$ cat config.mk
export PLATFORM = asap7
export DESIGN_NAME = pc_sequencer
export DESIGN_NICKNAME = d
export VERILOG_FILES = /design/src/rtl/pc_sequencer.sv
export SDC_FILE = /design/constraint.sdc
export NUM_CORES = 1
export LEC_CHECK = 0
export BUFFER_PORTS_ARGS = -buffer_cell BUFx2_ASAP7_75t_R
export CAP_MARGIN = 30
export CORE_MARGIN = 0.75
export CORE_UTILIZATION = 55
export CORNER = WC
export CTS_BUF_LIST = BUFx8_ASAP7_75t_R
export CTS_CLUSTER_DIAMETER = 15
export DETAILED_ROUTE_END_ITERATION = 10
export PLACE_DENSITY = 0.83
export RECOVER_POWER = 50
export SETUP_SLACK_MARGIN = 50.0
export SLEW_MARGIN = 0
export SYNTH_ARGS = -nofsm -noshare
export SYNTH_HDL_FRONTEND = slang
export SYNTH_SLANG_ARGS = --single-unit
$ cat constraint.sdc
# times in ps, capacitances in fF
create_clock -name clk -period 619 [get_ports clk]
set_input_delay 123.8 -clock clk [delete_from_list [all_inputs] [get_ports clk]]
set_output_delay 123.8 -clock clk [all_outputs]
set_load 0.5 [all_outputs]
$ cat src/rtl/pc_sequencer.sv
// pc_sequencer: fetch PC owner turning jump decisions into PC loads, IF/ID squashes and fetch holds.
// Optional PC_SEQ_PERF_CNT_EN adds saturating redirect_cnt/hold_cnt counters.
module pc_sequencer #(
  parameter int unsigned     PC_W     = 32,
  parameter logic [PC_W-1:0] RESET_PC = '0
) (
  input  logic            clk,
  input  logic            rst,
  input  logic [1:0]      jump_op,
  input  logic [PC_W-1:0] branch_target,
  input  logic [PC_W-1:0] reg_target,
  input  logic [PC_W-1:0] jump_target,
  input  logic            reg_ready,
  input  logic            stall,
  input  logic            imem_ready,
  output logic [PC_W-1:0] pc,
  output logic [PC_W-1:0] pc_plus4,
  output logic            if_id_write,
  output logic            if_id_flush,
  output logic            redirect
`ifdef PC_SEQ_PERF_CNT_EN
 ,output logic [31:0]     redirect_cnt,
  output logic [31:0]     hold_cnt
`endif
);
  typedef enum logic [1:0] {RUN, PEND, SQUASH} state_t;
  state_t          state_q, state_d;
  logic [PC_W-1:0] pc_q, pc_d, pend_q, pend_d, target;
  logic            hold_req, redir_req;
  assign hold_req  = stall | (jump_op == 2'b10 & !reg_ready);
  assign redir_req = (jump_op != 2'b00) & !hold_req;
  assign target    = (jump_op == 2'b01 ? branch_target :
                      jump_op == 2'b10 ? reg_target : jump_target) & ~PC_W'(3);
  assign pc        = pc_q;
  assign pc_plus4  = pc_q + PC_W'(4);
  always_comb begin
    state_d     = state_q;
    pc_d        = pc_q;
    pend_d      = pend_q;
    if_id_write = 1'b0;
    if_id_flush = 1'b0;
    redirect    = 1'b0;
    case (state_q)
      RUN: begin
        if (hold_req) begin
          state_d = RUN;
        end else if (redir_req) begin
          if_id_flush = 1'b1;
          redirect    = imem_ready;
          pc_d        = imem_ready ? target : pc_q;
          pend_d      = imem_ready ? pend_q : target;
          state_d     = imem_ready ? SQUASH : PEND;
        end else begin
          if_id_write = imem_ready;
          pc_d        = imem_ready ? pc_plus4 : pc_q;
        end
      end
      PEND: begin
        if_id_flush = 1'b1;
        redirect    = imem_ready;
        pc_d        = imem_ready ? pend_q : pc_q;
        state_d     = imem_ready ? SQUASH : PEND;
      end
      SQUASH: begin
        if_id_write = imem_ready;
        pc_d        = imem_ready ? pc_plus4 : pc_q;
        state_d     = RUN;
      end
      default: state_d = RUN;
    endcase
    if (rst) begin
      if_id_write = 1'b0;
      if_id_flush = 1'b0;
      redirect    = 1'b0;
    end
  end
  always_ff @(posedge clk) begin
    if (rst) begin
      state_q <= RUN;
      pc_q    <= RESET_PC;
      pend_q  <= '0;
    end else begin
      state_q <= state_d;
      pc_q    <= pc_d;
      pend_q  <= pend_d;
    end
  end
`ifdef PC_SEQ_PERF_CNT_EN
  logic [31:0] redirect_cnt_q, hold_cnt_q;
  assign redirect_cnt = redirect_cnt_q;
  assign hold_cnt     = hold_cnt_q;
  always_ff @(posedge clk) begin
    if (rst) begin
      redirect_cnt_q <= '0;
      hold_cnt_q     <= '0;
    end else begin
      if (redirect && redirect_cnt_q != '1) redirect_cnt_q <= redirect_cnt_q + 32'd1;
      if (state_q == RUN && hold_req && hold_cnt_q != '1) hold_cnt_q <= hold_cnt_q + 32'd1;
    end
  end
`endif
endmodule

==> results of run 1 <==
[cells in the final DEF, fill, tap and decap left out, types with 2 or more instances in the layout]
cell type and instances:
BUFx2 219, INVx1 92, OA211x2 86, NAND2x1 77, DFFHQNx1 62, AO21x1 51, NOR2x1 35, OR3x1 33
XNOR2x2 28, AOI21x1 20, BUFx3 19, OA21x2 16, OR2x2 14, OR4x1 13, AND2x2 12, AOI211x1 11
BUFx8 11, AND3x1 9, AOI221x1 9, AND4x1 7, AND2x4 5, AO221x1 5, OA222x2 5, OA22x2 5
OAI21x1 4, OA33x2 4, TIELOx1 4, BUFx6f 4, OR5x1 3, NOR3x1 3, AO211x2 3, OAI22x1 3
NOR2x2 2, NAND2x2 2, XOR2x2 2, MAJx2 2, AO32x1 2, INVx2 2
[state kept, by name (all words and copies together), names as in the netlist]
signal   count
pc          30
state_q      2
pend_q      30
[metal layers]
metal | global-route usage [%] | up-vias
M1 | - | 2823
M2 | 30.7 | 3709
M3 | 23.4 | 633
M4 | 4.10 | 63
M5 | 2.63 | 0
M6 | 0 | 0
M7 | 0 | -
[what timing repair did]
action	CTS	global route
pin swaps	15	27
setup buffers	19	30
setup endpoints to repair	21	19
resized for setup	17	26
[worst max-delay path, stage by stage (launching register included)]
cell and delay, ps:
DFFHQNx1 80, BUFx2 50, OR4x1 70, OR2x2 42, OR3x1 63, OA21x2 47, NOR2x1 16, BUFx3 25
[through the flow]
step                      std cells  setup WS, ps
after global placement          923          55.7
final                           985          26.6
after floorplan                 731          88.4
after detailed placement        923          52.4
after CTS                       955          28.8
after global routing            985          18.1
[cells by family after synthesis]
kind of cell	synth area share, %
AOI/OAI and AO/OA	33.2
and+or+nand+nor	24.5
buffers and inverters	14.0
DFF	22.0
xor gates and xnor gates	5.85
adders and majority gates	0.319
other	0.0531
[cell type report]
type,count,area share (%)
multi-input combinational,480,54.1
inverter,92,4.07
clock inverter,2,0.118
tap,90,2.66
clock buffer,11,1.95
timing repair buffer,244,18.6
tie,4,0.177
sequential,62,18.3
[power groups by stage]
stage	clock (uW)	combinational (uW)	sequential (uW)
final	80.6	117	112
after global routing	83.7	122	112
after CTS	80.1	113	112
after detailed placement	0	109	116
after global placement	0	108	115
after floorplan	0	84.3	115
[path summary, 6_finish.rpt]
check,from,to,slack (ps)
worst min register to register,pend_q[21],pend_q[21],88
worst max-delay path,pc[13],pc_plus4[30],27
worst max register to register,state_q[1],pc[21],83
worst min-delay path,pend_q[21],pend_q[21],88
==> metrics.csv, run 1 <==
stage,metric,value,unit
run_status,status,completed,
detailed_routing,dr.pass1.iters,5,
floorplan,die-area,189,sq um
finish,synthToLayoutAreaGrowth,20.1,%
floorplan,fp.coreArea,148,sq um
detailed_routing,route.m4.wl,300,um
floorplan,die_h,13.7,um
yosys,synth_cell_types,41,
yosys,synth_commonest_cells,"92 x INVx1, 86 x OA211x2, 81 x BUFx2",
finish,multiInputGateArea,53.5,sq um
finish,diodes,0,
placed_design,port_buffers,159,
timing,fin_setup_tns,0,ps
timing,period_needed,592,ps
clocking,holdBufCountCts,0,
timing,rsz0062_at_grt,yes,
finish,fin_util,66.7,%
floorplan,die_w,13.7,um
critical_path,crit_type,reg -> out,
yosys,yosysSeqAreaShare,22.0,%
critical_path,reg2reg_depth,7,
grt,grt_overflow,0,
power_and_ir_drop,power.density,3130,nW/um^2
clocking,cts_sinks,62,
critical_path,worstSetupEndpointType,primary output,
clocking,worstSkewPairLatency,74,ps
grt,first_global_vias,6578,
placed_design,gp_congestion,0.580,
power_and_ir_drop,p_comb_share,37.8,%
yosys,yosysWarnings,1,
clocking,clockBufferDepth,2,
worst_hold_path,min_path_type,reg -> reg,
detailed_routing,wl_per_cell,2.05,um
timing,skew,4.24,ps
yosys,synth_top_area_share,22.0,%
finish,ff_latch_area,18.1,sq um
timing,worst_pin_slew,175,ps
detailed_routing,drtIter0Drc,209,
power_and_ir_drop,clkPwrFrac,26.1,%
grt,grt_pass1_wl,3.12,mm
finish,fill_cells,729,
critical_path,cp-start-kind,register,
yosys,synthCells,728,
detailed_routing,wirelength,2.02,mm
timing,maxSlewViolCount,0,
placed_design,dpl_cell_area,92.0,sq um
yosys,synth_top_flop_cell,DFFHQNx1,
critical_path,worstPathArrival,469,ps
yosys,ys_async_sr_fraction,0,%
placed_design,hpwl,1.53,mm
power_and_ir_drop,switching_share,30.3,%
detailed_routing,routed.top_layer,M5,
detailed_routing,drc_errors,0,
critical_path,cp_max_fo,6,
floorplan,placementRows,45,
run,drv_cap,0,
floorplan,initial_core_util,55.5,%
clocking,cts-root-buf,BUFx8,
power_and_ir_drop,power_frac_seq,36.1,%
timing,slew_headroom,45.2,%
power_and_ir_drop,ir_drop,1.38,mV
critical_path,critPathRequiredTime,495,ps
timing,final-hold-violation-count,0,
detailed_routing,antenna_left,0,
detailed_routing,wl_m3,931,um
finish,fin_nets,996,
grt,grt_max_degree,36,
power_and_ir_drop,p_leak,1.21,uW
clocking,cts_made_buffers,9,
yosys,synth_seq_cells,62,
yosys,synthTopCellsByArea,"DFFHQNx1 22%, OA211x2 12%, NAND2x1 8.4%",
clocking,clkTransAtPathRegs,21,ps
yosys,yosysTopAreaCell,DFFHQNx1,
clocking,htree_levels,3,
detailed_routing,routed_via_density,7.34,
yosys,synth_area,82.3,sq um
clocking,cts_tree,done,
finish,drive_gt1_share,50.4,%
detailed_routing,vias,7228,
power_and_ir_drop,power.total,309,uW
floorplan,io-pin-count,170,
timing,period_share,95.7,%
timing,max_clock_freq,1.69,GHz
timing,hold_ws,87.9,ps
power_and_ir_drop,internal_power,214,uW
detailed_routing,m2Wirelength,742,um
yosys,yosysMostFrequentCell,INVx1,
finish,finish.instance_area,98.8,sq um
power_and_ir_drop,p_switching,93.7,uW
grt,grt.total_usage,12.5,%
worst_hold_path,hold_depth,1,
yosys,postSynthAreaPerCell,0.113,sq um
timing,setup_viol_count_final,0,
Power figures use the tool's default switching activity.
==> inputs of run 2 (changes only) <==
--- a/config.mk
+++ b/config.mk
@@ -8,12 +8,11 @@
 export BUFFER_PORTS_ARGS = -buffer_cell BUFx2_ASAP7_75t_R
 export CAP_MARGIN = 30
 export CORE_MARGIN = 0.75
-export CORE_UTILIZATION = 55
+export CORE_UTILIZATION = 35
 export CORNER = WC
 export CTS_BUF_LIST = BUFx8_ASAP7_75t_R
 export CTS_CLUSTER_DIAMETER = 15
 export DETAILED_ROUTE_END_ITERATION = 10
-export PLACE_DENSITY = 0.83
 export RECOVER_POWER = 50
 export SETUP_SLACK_MARGIN = 50.0
 export SLEW_MARGIN = 0
==> run 2 against run 1 <==
  * Sequential share of layout area is essentially flat
  * Critical path depth shrank 1
  * Worst setup slack gained 1.8 ps
  * Clock power grew 4.1%
  * Sequential cell count is the same
  * Critical endpoint is now pc_plus4[14]
==> metrics.csv, run 2 (synthesis gave the netlist of run 1 again) <==
stage,metric,value,unit,change
run_status,status,completed,,
power_and_ir_drop,ir_drop,1.26,mV,-8.1%
timing,setup_viol_count_final,0,,unchanged
placed_design,port_buffers,159,,unchanged
power_and_ir_drop,power_frac_seq,35.6,%,-0.5 points
floorplan,fp.coreArea,231,sq um,+56%
finish,drive_gt1_share,50.2,%,-0.22 points
floorplan,die_h,16.8,um,+23%
floorplan,io-pin-count,170,,unchanged
critical_path,cpMaxStageDelayCell,DFFHQNx1,,
timing,skew,4.64,ps,+0.398 ps
finish,diodes,0,,unchanged
critical_path,slowest_delay,85,ps,+5 ps
grt,grt_pass1_wl,3.33,mm,+6.5%
critical_path,path_buf_inv,2,,unchanged
finish,fill_cells,1224,,+68%
detailed_routing,vias,7071,,-2.2%
worst_hold_path,min_path_type,reg -> reg,,
critical_path,worstPathArrival,467,ps,-2 ps
placed_design,hpwl,1.68,mm,+9.8%
critical_path,r2r_setup_slack,130,ps,+47 ps
finish,fin_util,42.8,%,-24 points
critical_path,crit_type,reg -> out,,
power_and_ir_drop,clkPwrFrac,26.9,%,+0.8 points
floorplan,die-area,283,sq um,+50%
finish,ff_latch_area,18.1,sq um,unchanged
grt,grt_overflow,0,,unchanged
critical_path,cp_max_fo,4,,-2
grt,first_global_vias,6161,,-6.3%
power_and_ir_drop,p_switching,99.2,uW,+5.9%
floorplan,placementRows,56,,+24%
clocking,cts_tree,done,,
finish,fin_nets,987,,-0.90%
detailed_routing,routed_via_density,7.06,,-3.7%
detailed_routing,antenna_left,0,,unchanged
finish,layout_commonest_cell,BUFx2,,
critical_path,critPathRequiredTime,495,ps,about the same
finish,synthToLayoutAreaGrowth,20.1,%,about the same
clocking,clkTransAtPathRegs,24,ps,+3 ps
critical_path,cp_top_family,simple AND/OR/NAND/NOR gates,,
timing,slew_headroom,22.7,%,-23 points
timing,period_share,95.4,%,-0.29 points
run,drv_cap,0,,unchanged
floorplan,initial_core_util,35.6,%,-20 points
timing,fin_setup_tns,0,ps,unchanged
finish,fin_cells,1001,,+1.6%
finish,layout_common_cells,"217 x BUFx2, 92 x INVx1, 86 x OA211x2",,
power_and_ir_drop,p_leak,1.19,uW,-2.0%
clocking,cts_made_buffers,9,,unchanged
detailed_routing,wirelength,2.19,mm,+8.7%
clocking,holdBufCountCts,0,,unchanged
timing,worst_pin_slew,247,ps,+72.2 ps
clocking,clockBufferDepth,2,,unchanged
clocking,worstSkewPairLatency,76,ps,+2 ps
placed_design,gp_congestion,0.578,,-0.45%
clocking,cts_sinks,62,,unchanged
detailed_routing,dr.pass1.iters,5,,unchanged
power_and_ir_drop,power.density,3160,nW/um^2,+1.1%
grt,grt_max_degree,42,,+17%
detailed_routing,drc_errors,0,,unchanged
timing,rsz0062_at_grt,yes,,
floorplan,die_w,16.8,um,+23%
clocking,htree_levels,3,,unchanged
placed_design,placed_cells,947,,+2.6%
critical_path,worstSetupEndpointType,primary output,,
detailed_routing,drtIter0Drc,238,,+14%
timing,period_needed,591,ps,-1.80 ps
detailed_routing,wl_per_cell,2.19,um,+6.9%
critical_path,cp_cell_sequence,BUFx2 -> OR2x4 -> OR4x1 -> OR3x1 -> XNOR2x2 -> BUFx3,,
power_and_ir_drop,internal_power,212,uW,-1.1%
finish,multiInputGateArea,53.5,sq um,about the same
power_and_ir_drop,p_comb_share,37.5,%,-0.3 points
timing,final-hold-violation-count,0,,unchanged
timing,maxSlewViolCount,0,,unchanged
grt,grt.total_usage,9.23,%,-3.3 points
clocking,cts-root-buf,BUFx8,,
critical_path,cp-start-kind,register,,
power_and_ir_drop,switching_share,31.8,%,+1.4 points
timing,max_clock_freq,1.69,GHz,+0.31%
run 2: changes by cell type in the layout (fill, tap and decap cells not counted), moves of 2 or more:
cell   change
BUFx2      -2
BUFx3      -4
INVx3      +2
INVx4      +2
run 2: layout make-up:
cell class	instances	area share, %
tap	112	3.31
multi-input combinational	480	54.2
inverter	92	4.07
sequential	62	18.3
clock inverter	6	0.443
timing repair buffer	235	17.8
tie	4	0.177
clock buffer	10	1.77
run 2: per-stage QoR:
step           hold WS, ps  power, uW  worst slack, ps  instance area [sq um]
3_3_place_gp          83.6        226             50.2                   92.9
3_5_place_dp          83.9        226             51.2                   92.9
2_1_floorplan         80.9        199             88.4                   82.4
4_1_cts               85.0        310             20.5                   97.2
5_1_grt               86.2        322             16.3                   98.8
6_report              85.9        312             28.4                   98.8
run 2: power groups by stage:
stage / clock network [uW] / logic [uW] / registers, uW
6_report: 83.9 / 117 / 111
5_1_grt: 87.2 / 123 / 112
4_1_cts: 84.0 / 115 / 111
3_5_place_dp: 0 / 111 / 115
3_3_place_gp: 0 / 111 / 115
2_1_floorplan: 0 / 84.3 / 115
run 2: timing repair:
| action | in CTS | in global routing |
|---|---|---|
| gates resized for setup | 15 | 18 |
| gates cloned | 0 | 0 |
| setup buffers | 20 | 18 |
| setup endpoints to repair | 21 | 19 |
| pin swaps | 10 | 18 |
run 2: layer usage:
| metal | wire, um | vias up | global-route usage (%) |
|---|---|---|---|
| M6 | 0 | 0 | 0 |
| M1 | - | 2808 | - |
| M2 | 950 | 3729 | 23.8 |
| M4 | 286 | 56 | 4.66 |
| M7 | 0 | - | 0 |
| M3 | 910 | 478 | 15.2 |
| M5 | 43 | 0 | 1.90 |
run 2: final timing paths:
path,endpoint,startpoint,cells after the start
worst max-delay path,pc_plus4[14],pc[11],6
worst min-delay path,pend_q[21],pend_q[21],1
worst max register to register,pc[11],pc[8],8
worst min register to register,pend_q[21],pend_q[21],1
